## config.mk

```make
export PLATFORM = asap7
export DESIGN_NAME = taxi_axis_fifo_pause_ctrl
export DESIGN_NICKNAME = d
export VERILOG_FILES = /design/src/rtl/taxi_axis_fifo_pause_ctrl.sv
export SDC_FILE = /design/constraint.sdc
export NUM_CORES = 1
export LEC_CHECK = 0
export BUFFER_PORTS_ARGS = -buffer_cell BUFx2_ASAP7_75t_R
export CORE_AREA = 1 1 13.9 14.1
export CORNER = WC
export CTS_BUF_LIST = BUFx8_ASAP7_75t_R
export CTS_CLUSTER_DIAMETER = 40
export CTS_CLUSTER_SIZE = 8
export DETAILED_ROUTE_END_ITERATION = 10
export DIE_AREA = 0 0 14.9 15.1
export PLACE_DENSITY = 0.89
export SYNTH_ARGS = -nofsm -noshare
export SYNTH_HDL_FRONTEND = slang
export SYNTH_SLANG_ARGS = --single-unit
export TNS_END_PERCENT = 30
```

## constraint.sdc

```tcl
# times in ps, capacitances in fF
create_clock -name clk -period 1110 [get_ports clk]
set_input_delay 277.5 -clock clk [delete_from_list [all_inputs] [get_ports clk]]
set_output_delay 277.5 -clock clk [all_outputs]
set_load 1 [all_outputs]
```

## src/rtl/taxi_axis_fifo_pause_ctrl.sv

```systemverilog
// Flow/pause controller for one side of a taxi_axis async FIFO: XOFF hysteresis,
// software pause handshake with a minimum pause time, and saturating frame statistics.
module taxi_axis_fifo_pause_ctrl #(
    parameter int DEPTH_W   = 13,
    parameter int MIN_PAUSE = 16,
    parameter int CNT_W     = 32
) (
    input  logic               clk,
    input  logic               rst,
    input  logic               cfg_enable,
    input  logic [DEPTH_W-1:0] cfg_xoff_thresh,
    input  logic [DEPTH_W-1:0] cfg_xon_thresh,
    input  logic [DEPTH_W-1:0] status_depth,
    input  logic               status_overflow,
    input  logic               status_bad_frame,
    input  logic               status_good_frame,
    input  logic               sw_pause_req,
    output logic               sw_pause_ack,
    output logic               pause_req,
    input  logic               pause_ack,
    output logic               xoff,
    input  logic               cnt_clear,
    output logic [CNT_W-1:0]   cnt_good,
    output logic [CNT_W-1:0]   cnt_bad,
    output logic [CNT_W-1:0]   cnt_overflow,
    output logic [1:0]         state
);

    localparam int HOLD_W = (MIN_PAUSE > 1) ? $clog2(MIN_PAUSE) : 1;
    localparam logic [HOLD_W-1:0] HOLD_LOAD = HOLD_W'(MIN_PAUSE - 1);

    typedef enum logic [1:0] {
        ST_RUN    = 2'd0,
        ST_REQ    = 2'd1,
        ST_PAUSED = 2'd2,
        ST_HOLD   = 2'd3
    } state_t;

    state_t            state_q;
    logic [HOLD_W-1:0] hold_cnt;

    function automatic logic [CNT_W-1:0] sat_inc(input logic [CNT_W-1:0] v);
        return (&v) ? v : v + CNT_W'(1);
    endfunction

    assign state = state_q;

    // Set wins over clear so an inverted xon/xoff configuration still resolves.
    always_ff @(posedge clk) begin
        if (rst || !cfg_enable) begin
            xoff <= 1'b0;
        end else if (status_depth >= cfg_xoff_thresh) begin
            xoff <= 1'b1;
        end else if (status_depth <= cfg_xon_thresh) begin
            xoff <= 1'b0;
        end
    end

    always_ff @(posedge clk) begin
        if (rst) begin
            state_q      <= ST_RUN;
            pause_req    <= 1'b0;
            sw_pause_ack <= 1'b0;
            hold_cnt     <= '0;
        end else begin
            // Hold timer runs from the first PAUSED cycle until it drains to zero.
            if ((state_q == ST_PAUSED || state_q == ST_HOLD) && hold_cnt != '0) begin
                hold_cnt <= hold_cnt - HOLD_W'(1);
            end
            case (state_q)
                ST_RUN: begin
                    if (sw_pause_req) begin
                        state_q   <= ST_REQ;
                        pause_req <= 1'b1;
                    end
                end
                ST_REQ: begin
                    if (pause_ack) begin
                        state_q      <= ST_PAUSED;
                        sw_pause_ack <= 1'b1;
                        hold_cnt     <= HOLD_LOAD;
                    end else if (!sw_pause_req) begin
                        state_q   <= ST_RUN;
                        pause_req <= 1'b0;
                    end
                end
                ST_PAUSED: begin
                    if (!pause_ack) begin
                        state_q      <= ST_REQ;
                        sw_pause_ack <= 1'b0;
                    end else if (!sw_pause_req) begin
                        state_q      <= ST_HOLD;
                        sw_pause_ack <= 1'b0;
                    end
                end
                ST_HOLD: begin
                    // A lost ack means the FIFO was reset under us: re-request.
                    if (!pause_ack) begin
                        state_q <= ST_REQ;
                    end else if (sw_pause_req) begin
                        state_q      <= ST_PAUSED;
                        sw_pause_ack <= 1'b1;
                    end else if (hold_cnt == '0) begin
                        state_q   <= ST_RUN;
                        pause_req <= 1'b0;
                    end
                end
                default: begin
                    state_q      <= ST_RUN;
                    pause_req    <= 1'b0;
                    sw_pause_ack <= 1'b0;
                end
            endcase
        end
    end

    // Clear beats a same-cycle increment.
    always_ff @(posedge clk) begin
        if (rst || cnt_clear) begin
            cnt_good     <= '0;
            cnt_bad      <= '0;
            cnt_overflow <= '0;
        end else begin
            if (status_good_frame) cnt_good <= sat_inc(cnt_good);
            if (status_bad_frame) cnt_bad <= sat_inc(cnt_bad);
            if (status_overflow) cnt_overflow <= sat_inc(cnt_overflow);
        end
    end

endmodule

```

# Word-level counts from Yosys, hierarchy flattened
# Index checks and enable logic that the tools add are counted.
# op_classes
muxes,25
bitwise,3
addsub,4
n_lt_le_gt_ge,2
eq_ne,14
reduce_logical,20
# op_table
cell,count
"adder 32 x 1 -> 32 bit, second input constant",3
AND reduction 32 bit,3
2-to-1 mux 2 bit,8
"inequality test 2 bit, second input constant",7
greater-or-equal comparator 13 bit,1
<= comparator 13 bit,1
2-to-1 mux 4 bit,3
2-to-1 mux 1 bit,11
one-hot mux 2 bit (4 select lines),1
AND reduction 7 bit,1
"inequality test 3 bit, second input constant",2
one-hot mux 1 bit (3 select lines),2
AND reduction 2 bit,3
nonzero test 3 bit,2
AND reduction 5 bit,1
"== test 2 bit, second input constant",2
logical NOT 4 bit,1
"inequality test 4 x 3 -> 1 bit, second input constant",1
AND reduction 4 bit,1
nonzero test 4 bit,1
"subtractor 4 x 1 -> 4 bit, second input constant",1
logical OR 1 bit,3
NOT 1 bit,3
"== test 2 x 1 -> 1 bit, second input constant",1
5 further kinds,5
# word_totals
in_bits,48
reg_bits,105
elab_cells,76
output_inout_bits,101

# Logic depth before layout (Yosys ltp)
# Gate-level depths: netlist of the first run.
# logic_depth
ltp_word,6
depth_mapped,10
mapped_depth_nobuf,7

# Worst setup path after synthesis of the first run
# OpenSTA, ideal clock, no wires.
# synth_timing
path_type,in2reg
startpoint,input port status_overflow
endpoint,register cnt_overflow[28]
path_buffers,1
t_required_ps,1081.9
arrival_time_ps,641.2
cell_stages,8
setup_slack_ps,440.7
setup_ps,28.1
cell_sequence,INVx1 -> OR3x1 -> AO31x2 -> OR5x1 -> BUFx2 -> OR3x1 -> XNOR2x2 -> AND2x2
# synth_via
elab_chain_cells,1
# synth_lines
element,line_no,source
"start, declared",14,"input logic status_overflow,"
AND reduction 2 bit (no line),-,
"end signal, assigned",126,if (status_overflow) cnt_overflow <= sat_inc(cnt_overflow);
"end, declared",25,"output logic [CNT_W-1:0] cnt_overflow,"
# Every way passes these cells.
# A chain may end at the register's enable or synchronous reset.

# Worst setup path in the final report of the first run
# layout_timing
startpoint,register cnt_bad[0]
endpoint,register cnt_bad[14]
# layout_via
elab_chain_cells,3
elab_cells_between_ends,4
cone_classes,add/sub: 1; bitwise: 1; reduce/logical: 2
# layout_lines
element,line_no,source
"start, declared",24,"output logic [CNT_W-1:0] cnt_bad,"
"start signal, assigned",125,if (status_bad_frame) cnt_bad <= sat_inc(cnt_bad);
"parallel branches: the longest is 3 deep, another holds adder 32 x 1 -> 32 bit",-,
# Several ways; the timed one is not identified.

==> flow_summary_export.csv, run 1 <==
group,metric,value,unit
outcome,outcome,"complete, no violations",
critical_path,crit_type,"reg -> reg",
sta,relSlewSlack,0.314,
power_and_ir_drop,ir_drop,0.000647,V
grt,overflow,0,
synth,yosys-top-cells-count,"141 x INVx1, 105 x DFFHQNx1, 58 x OR3x1",
floorplan,die_w,14.9,um
sta,hold_viol_final,0,
route,routed_wl,1660,um
sta,finalClockSkew,5.43,ps
critical_path,crit_path_max_fanout,15,
cells_and_area,final_util,0.597,
route,drtIter0Drc,198,
synth,synth_cells,716,
grt,grt_max_degree,43,
synth,yosysMostFrequentCell,"INVx1",
synth,synth_top_area_frac,0.358,
route,drtPass1Iterations,4,
sta,min_period,643,ps
synth,ys_ff_latch,105,
cts,cts_tree,"built",
floorplan,initial_core_util,0.514,
floorplan,fp.coreArea,167,um2
critical_path,timing.rr.end,"cnt_bad[14]",
floorplan,design.die.area,225,um2
sta,finalSetupViolations,0,
route,num_vias,6563,
critical_path,end_kind,"register",
critical_path,ff2ff_path_depth,7,
cells_and_area,multi_input_area,46.1,um2
synth,ys_types,33,
power_and_ir_drop,p_per_area,1690,nW/um2
cts,path_clk_slew,29,ps
power_and_ir_drop,p_leak,1310,nW
cells_and_area,drive_above_1_share,0.349,
synth,yosys_warnings,1,
synth,syn_area,85.6,um2
sta,tightest_slew,219,ps
synth,synthFlopType,"DFFHQNx1",
cts,numCtsBuffers,9,
critical_path,cp-start-kind,"register",
sta,rsz0062_at_grt,"false",
cts,cts-htree-levels,3,
critical_path,worstPathRequired,1170,ps
placed_design,place.detailed.hpwl,1300,um
floorplan,pin_count,149,
cells_and_area,finalNetCount,889,
placed_design,io_buffers,148,
cts,clock-sinks,105,
floorplan,die_h,15.1,um
grt,grt_pass1_wl,2630,um
cells_and_area,n_fill_cell,842,
cts,root_buffer,"BUFx8",
grt,grt_pass1_vias,5943,
route,drc,0,
sta,finalCritPeriodShare,0.580,
critical_path,ff2ff_setup_slack,467,ps
cts,hold_buffers,0,
sta,fin_tns_setup,0,ps
sta,fmax,1550,MHz
grt,grtUsageTotal,0.0871,
critical_path,r2r-start,"cnt_bad[0]",
cells_and_area,syn2layout_area_growth,16.1,%
route,wl_per_cell,1.76,um
cells_and_area,antenna_cells,0,
critical_path,cp.arrival,703,ps
synth,synthArstFlopShare,0,
run,cap_violations,0,
cts,post_cts.repair.setup_buffers,0,
synth,yosysTopAreaCell,"DFFHQNx1",
critical_path,worstSetupEndpoint,"cnt_bad[14]",
synth,ys_top_cells_by_area,"DFFHQNx1 36%, INVx1 7.2%, OR3x1 5.9%",
cells_and_area,regArea,30.6,um2
synth,synth_area_per_cell,0.120,um2
route,vias_per_cell,6.97,
route,ant_nets,0,
critical_path,crit_start,"cnt_bad[0]",
synth,ys_seq_area_frac,0.358,
placed_design,finalWeightedCongestion,0.590,
cts,ctsLongestPathBuffers,2,
synth,syn_nets,764,
floorplan,rows,48,
sta,maxSlewViolCount,0,
cts,postCtsResizedCells,0,
worst_hold_path,hp-class,"reg -> reg",
cts,clock_latency,79,ps
[cells in the final DEF (no fill, tap or decap), drive strengths merged, types with 2 or more instances in the layout]
cell      n
BUF     163
INV     144
DFFHQN  105
OR3      58
AND3     49
OR4      47
NAND2    32
XNOR2    31
AND2     29
OAI21    27
OA211    26
AO21     23
NOR2     19
OR2      18
OR5      11
AOI21    10
AO221     9
OA21      7
AOI211    6
MAJ       6
XOR2      6
NOR3      5
AND4      4
OAI22     2
AO31      2
[worst min path at each step]
| stage | startpoint | to | slack (ps) | cells past startpoint |
|---|---|---|---|---|
| 3_5_place_dp | cnt_bad[31] | cnt_bad[31] | 85 | 1 |
| 3_3_place_gp | cnt_bad[31] | cnt_bad[31] | 83 | 1 |
| 4_1_cts | cnt_bad[31] | cnt_bad[31] | 86 | 1 |
| 6_report | cnt_bad[31] | cnt_bad[31] | 86 | 1 |
| 5_1_grt | cnt_bad[31] | cnt_bad[31] | 90 | 1 |
| 2_1_floorplan | cnt_bad[31] | cnt_bad[31] | 81 | 1 |
[final cells by class]
| cell class | count | area share |
|---|---|---|
| multi-input combinational | 433 | 0.464 |
| tap | 96 | 0.0282 |
| clock buffer | 13 | 0.0229 |
| sequential | 105 | 0.308 |
| clock inverter | 3 | 0.00455 |
| timing repair buffer | 150 | 0.110 |
| inverter | 142 | 0.0626 |
[per-layer routing]
metal	wire, um	vias to the layer above	GRT usage
M6	0	0	0
M5	60	0	0.0316
M1	-	2658	-
M4	210	79	0.0409
M7	0	-	0
M2	616	3368	0.183
M3	768	458	0.170
[sequential cells by signal (all words and copies together) (netlist names)]
register and flops:
state 2, cnt_bad 32, hold_cnt 4, sw_pause_ack 1
xoff 1, cnt_good 32, cnt_overflow 32, pause_req 1
[stage by stage]
stage                     cells  hold slack, ps  worst slack, ps  power, mW  cell area (um2)
after floorplan             716            80.8              441      0.105             85.6
after global placement      926            83.1              401      0.110             96.7
after detailed placement    926            85.4              396      0.110             96.7
after CTS                   942            85.6              475      0.169             99.4
after global routing        942            89.9              450      0.172             99.4
final                       942            85.8              467      0.168             99.4
[power breakdown]
| group | internal, mW | switching (mW) |
|---|---|---|
| Combinational | 0.00822 | 0.00756 |
| Clock | 0.0321 | 0.0292 |
| Sequential | 0.0890 | 0.000829 |
[worst max-delay path, stage by stage, from the launching register on]
cell and delay (ps):
DFFHQNx1 120, OR4x1 83, OR5x1 105, NOR2x1 50, AO21x1 111, OR3x1 72
OR3x1 42, AND3x1 39
[kinds of logic (layout without fill, tap and decap cells)]
logic type               Yosys count  after routing  synth area share
AO/OA/AOI/OAI                    117            117             0.164
XOR/XNOR                          37             37            0.0693
adder cells (fa/ha/maj)            6              6           0.00920
buffers and inverters            178            308             0.104
flip-flops                       105            105             0.358
AND/OR/NAND/NOR                  273            273             0.296
No activity file was read; power rests on OpenSTA's default activity.
==> run 2: changes to the inputs <==
Settings changed: ABC_AREA set to 1, CORE_AREA 1 1 13.9 14.1 to 1 1 15.4 15.6, DIE_AREA 0 0 14.9 15.1 to 0 0 16.4 16.6, PLACE_DENSITY 0.89 to 0.91.
Clock period 1110 ps to 570 ps, I/O delays scaled along.
==> run 2 against run 1 <==
Final cell count grew 28%. Clock power grew 83%. Final area rose by 24%. Worst setup slack got worse by 420 ps. Sequential cell count unchanged. Register-to-register slack got worse by 420 ps. Critical path depth is 3 higher. Total power is 110% higher. Die area grew 21%. Sequential power increased by 99%. Non-clock buffer count grew 7. Largest power group unchanged.
==> flow_summary_export.csv, run 2 <==
group,metric,value,unit
critical_path,end_kind,"register",
critical_path,timing.rr.end,"cnt_bad[20]",
sta,fin_tns_setup,0,ps
synth,synth_top_area_frac,0.283,
route,drc,0,
route,num_vias,7998,
run,cap_violations,0,
synth,synthAdderAreaFrac,0.00606,
synth,yosysTopAreaCell,"DFFHQNx1",
cts,cts-htree-levels,3,
sta,worst_slack,50.9,ps
placed_design,io_buffers,148,
cts,clock-sinks,105,
synth,synthFlopType,"DFFHQNx1",
synth,ys_types,37,
sta,fmax,1930,MHz
sta,finalSetupViolations,0,
cells_and_area,final_util,0.599,
critical_path,crit_type,"reg -> reg",
synth,yosysMostFrequentCell,"INVx1",
critical_path,ff2ff_setup_slack,51,ps
sta,tightest_slew,234,ps
placed_design,place.detailed.hpwl,1670,um
cts,postCtsResizedCells,0,
route,ant_nets,0,
grt,grt_pass1_vias,7742,
grt,grt_max_degree,59,
placed_design,post_dp_cell_area,121,um2
cells_and_area,drive_above_1_share,0.314,
synth,synth_area_per_cell,0.114,um2
grt,grtUsageTotal,0.0939,
sta,finalClockSkew,6.03,ps
placed_design,pre_cts_slack,57.3,ps
synth,ys_ff_latch,105,
sta,relSlewSlack,0.268,
critical_path,cp-start-kind,"register",
route,routed_wl,2070,um
worst_hold_path,min_to,"cnt_good[22]",
cts,numCtsBuffers,9,
critical_path,worstPathRequired,629,ps
synth,ys_top_cells_by_area,"DFFHQNx1 28%, NOR2x1 10%, NAND2x1 7.6%",
worst_hold_path,hp-class,"reg -> reg",
placed_design,dpl.cell_count,1186,
sta,finalCritPeriodShare,0.911,
power_and_ir_drop,ir_drop,0.00110,V
cells_and_area,stdcell_area,123,um2
synth,yosys_warnings,1,
route,m3_length,1020,um
route,drt-m2-wl,778,um
critical_path,crit_path_max_fanout,12,
synth,synth-compound-area-share,0.211,
floorplan,rows,53,
cells_and_area,layout_commonest_cell,"BUFx2",
cts,hold_buffers,0,
sta,hold_viol_final,0,
cells_and_area,layout_common_cells,"155 x BUFx2, 148 x INVx1, 128 x NOR2x1",
cells_and_area,antenna_cells,0,
cts,path_clk_slew,32,ps
route,wl_per_cell,1.72,um
cells_and_area,syn2layout_area_growth,13.8,%
sta,rsz0062_at_grt,"false",
power_and_ir_drop,p_leak,1500,nW
route,drtPass1Iterations,4,
critical_path,ff2ff_path_depth,10,
synth,synth_cells,948,
power_and_ir_drop,p_total,0.346,mW
synth,syn_nets,996,
sta,min_period,519,ps
critical_path,r2r-start,"cnt_bad[5]",
synth,yosys-top-cells-count,"149 x INVx1, 128 x NOR2x1, 105 x DFFHQNx1",
synth,synth_xor_area_frac,0.0252,
cells_and_area,finalNetCount,1139,
cells_and_area,top_regs,"cnt_bad (32), cnt_good (32), cnt_overflow (32)",
floorplan,die_h,16.6,um
worst_hold_path,hp-start,"cnt_good[22]",
placed_design,finalWeightedCongestion,0.585,
critical_path,cp.arrival,578,ps
synth,ys_seq_area_frac,0.283,
synth,synth_comb_area_leader,"simple AND/OR/NAND/NOR gates",
floorplan,fp.coreArea,206,um2
route,vias_per_cell,6.65,
synth,syn_area,108,um2
synth,synth-simple-area-share,0.381,
route,drtIter0Drc,129,
cts,cts_tree,"built",
floorplan,die_w,16.4,um
floorplan,initial_core_util,0.526,
cts,root_buffer,"BUFx8",
grt,grt_pass1_wl,3440,um
outcome,outcome,"complete, no violations",
power_and_ir_drop,p_per_area,2810,nW/um2
cts,ctsLongestPathBuffers,2,
synth,synthArstFlopShare,0,
cells_and_area,fin_cells,1202,
cts,clock_latency,81,ps
sta,whs,78.9,ps
floorplan,design.die.area,272,um2
cts,post_cts.repair.setup_buffers,0,
floorplan,pin_count,149,
sta,maxSlewViolCount,0,
route,wl_m4,208,um
worst_hold_path,hold_depth,1,
grt,overflow,0,
[run 2: kinds of logic after synthesis]
family | count (synthesis)
simple gates | 420
compound gates | 204
buf+inv | 197
flops | 105
xor+xnor | 17
fa+ha+maj | 5
[run 2: final cells by class]
cell class / instances / area (um2)
clock buffers: 9 / 1.57
clock inverters: 7 / 0.875
fillers: 1117 / 82.4
inverters: 172 / 7.92
multi-input cells: 646 / 67.5
flip-flops and latches: 105 / 30.6
well taps: 106 / 3.09
repair buffers: 157 / 11.6
[run 2: where the power goes]
group	leakage, nW	internal (mW)	switching [mW]	total [mW]
combinational	1200	0.0246	0.0286	0.0544
sequential	265	0.176	0.00309	0.179
clock	40.6	0.0479	0.0641	0.112
total	1500	0.248	0.0958	0.346
[run 2: worst max path at each step]
| stage | endpoint | cells after the start | start | slack, ps |
|---|---|---|---|---|
| 6_report | cnt_bad[20] | 10 | cnt_bad[5] | 51 |
| 5_1_grt | cnt_bad[20] | 10 | cnt_bad[9] | 30 |
| 4_1_cts | cnt_bad[20] | 10 | cnt_bad[5] | 55 |
| 3_5_place_dp | cnt_bad[20] | 10 | cnt_bad[5] | 57 |
| 3_3_place_gp | cnt_bad[20] | 10 | cnt_bad[5] | 66 |
| 2_1_floorplan | cnt_bad[29] | 7 | status_bad_frame | 120 |
[run 2: layer usage]
layer | global-route usage | part of all wire
M2 | 0.208 | 0.38
M3 | 0.189 | 0.49
M4 | 0.0323 | 0.10
M5 | 0.0277 | 0.034
M6 | 0 | 0
M7 | 0 | 0
[run 2: worst max-delay path, stage by stage, from the launching register on]
cell	delay, ps
DFFHQNx1	103
NOR2x1	28
AND2x2	38
NAND2x1	37
NOR3x2	47
NAND3x2	29
BUFx2	77
NOR2x2	53
INVx1	37
AOI21x1	25
NOR2x1	19
==> run 3: changes to the inputs <==
Settings changed: PLACE_DENSITY 0.91 to 0.88.
Clock period 570 ps to 501 ps, I/O delays scaled along.
==> run 3 against run 2 <==
Sequential share of layout area shrank 0.45 points. Register-to-register slack lost 32 ps. First-iteration DRC count grew 8.5%. Die area is the same. Worst hold slack lost 5.3 ps. Final area grew 1.8%. Count of clock-buffer cells in the layout grew 1. Total power grew 13%. Fmax grew 7.8%. Clock skew grew 0.079 ps. Final cell count grew 2.5%. Global-route usage grew 0.14 points. Critical path type unchanged. Largest cell class unchanged. Largest power group unchanged. Highest routed layer unchanged.
==> flow_summary_export.csv, run 3 (same netlist as run 2, synthesis figures left out) <==
group,metric,value,unit
cells_and_area,antenna_cells,0,
run,cap_violations,0,
cells_and_area,layout_commonest_cell,"BUFx2",
route,ant_nets,0,
cts,cts_tree,"built",
route,vias_per_cell,6.57,
cts,clock_latency,80,ps
sta,relSlewSlack,0.385,
outcome,outcome,"complete, no violations",
grt,grt_max_degree,46,
cells_and_area,finalNetCount,1171,
sta,finalSetupViolations,0,
critical_path,crit_path_max_fanout,10,
cts,clock-sinks,105,
cts,numCtsBuffers,9,
route,routed_wl,2090,um
power_and_ir_drop,ir_drop,0.00130,V
cts,hold_buffers,0,
critical_path,crit_type,"reg -> reg",
critical_path,slowest_stage,"DFFHQNx1",
cells_and_area,final_util,0.610,
grt,grt_pass1_wl,3480,um
placed_design,dpl.cell_count,1214,
grt,grtUsageTotal,0.0953,
cells_and_area,fin_cells,1232,
sta,tightest_slew,197,ps
cells_and_area,layout_common_cells,"183 x BUFx2, 148 x INVx1, 128 x NOR2x1",
critical_path,worstPathCellList,"NOR2x1 > NAND2x1 > NOR2x1 > NAND2x2 > NOR2x2 > NAND2x2 > BUFx2 > NAND3x1 > NAND2x1 > AND3x1",
grt,grt_pass1_vias,7854,
cells_and_area,n_fill_cell,1067,
sta,fmax,2080,MHz
cells_and_area,drive_above_1_share,0.333,
cells_and_area,multi_input_area,67.6,um2
placed_design,place.detailed.hpwl,1720,um
route,num_vias,8099,
cts,path_clk_slew,28,ps
sta,finalClockSkew,6.11,ps
sta,whs,73.6,ps
route,drc,0,
sta,rsz0062_at_grt,"false",
placed_design,io_buffers,148,
route,wl_per_cell,1.70,um
sta,fin_tns_setup,0,ps
floorplan,die_h,16.6,um
critical_path,worstPathRequired,559,ps
cells_and_area,top_regs,"cnt_bad (32), cnt_good (32), cnt_overflow (32)",
floorplan,pin_count,149,
cells_and_area,syn2layout_area_growth,15.9,%
worst_hold_path,hp-class,"in -> reg",
cts,cts-htree-levels,3,
sta,min_period,482,ps
power_and_ir_drop,p_leak,1560,nW
sta,hold_viol_final,0,
route,drtPass1Iterations,3,
cts,ctsLongestPathBuffers,2,
cells_and_area,regArea,30.6,um2
placed_design,finalWeightedCongestion,0.563,
sta,worst_slack,19.3,ps
placed_design,pre_cts_slack,14.4,ps
floorplan,design.die.area,272,um2
critical_path,end_kind,"register",
route,drtIter0Drc,140,
floorplan,rows,53,
critical_path,slowest_delay,104,ps
power_and_ir_drop,p_per_area,3100,nW/um2
floorplan,fp.coreArea,206,um2
floorplan,initial_core_util,0.526,
cts,root_buffer,"BUFx8",
grt,overflow,0,
critical_path,cp.arrival,540,ps
floorplan,die_w,16.4,um
sta,finalCritPeriodShare,0.961,
sta,maxSlewViolCount,0,
critical_path,cp-start-kind,"register",
==> run 3: worst paths after layout <==
path | cells past startpoint | startpoint | slack [ps] | to
min | 2 | rst | 74 | hold_cnt[1]
max | 10 | cnt_overflow[24] | 19 | cnt_overflow[11]
min reg2reg | 1 | cnt_good[22] | 81 | cnt_good[22]
max reg2reg | 10 | cnt_overflow[24] | 19 | cnt_overflow[11]
==> run 3: worst max-delay path, delay by kind of cell (launching register included) <==
kind                   cells  cell delay (ps)
and+or+nand+nor            9              294
DFF                        1              104
buffers and inverters      1               61
==> run 3: per-stage QoR <==
step / instance area [um2] / power [mW]
floorplan: 108 / 0.260
global placement: 123 / 0.273
detailed placement: 123 / 0.274
CTS: 125 / 0.392
global route: 125 / 0.400
finish: 125 / 0.389
==> run 3: what timing repair did <==
item / CTS / global route
resized for setup: 0 / 1
setup buffers: 0 / 4
setup endpoints to repair: 0 / 5
==> run 3: layer usage <==
metal	GRT usage	routed length, um	vias to the layer above
M7	0	0	-
M6	0	0	0
M5	0.0257	62	0
M4	0.0323	224	87
M3	0.193	1030	408
M2	0.212	773	4251
M1	-	-	3353
==> run 3: area by class of cell <==
class	instances	share of cell area
clock buffer	10	0.0140
clock inverter	4	0.00291
inverter	172	0.0631
multi-input combinational	646	0.539
sequential	105	0.244
tap	106	0.0246
timing repair buffer	189	0.112
==> run 3: power by group <==
part           switching, mW  internal (mW)  total [mW]
registers            0.00342          0.200       0.204
clock network         0.0660         0.0566       0.123
logic                 0.0328         0.0283      0.0623
total                  0.102          0.285       0.389
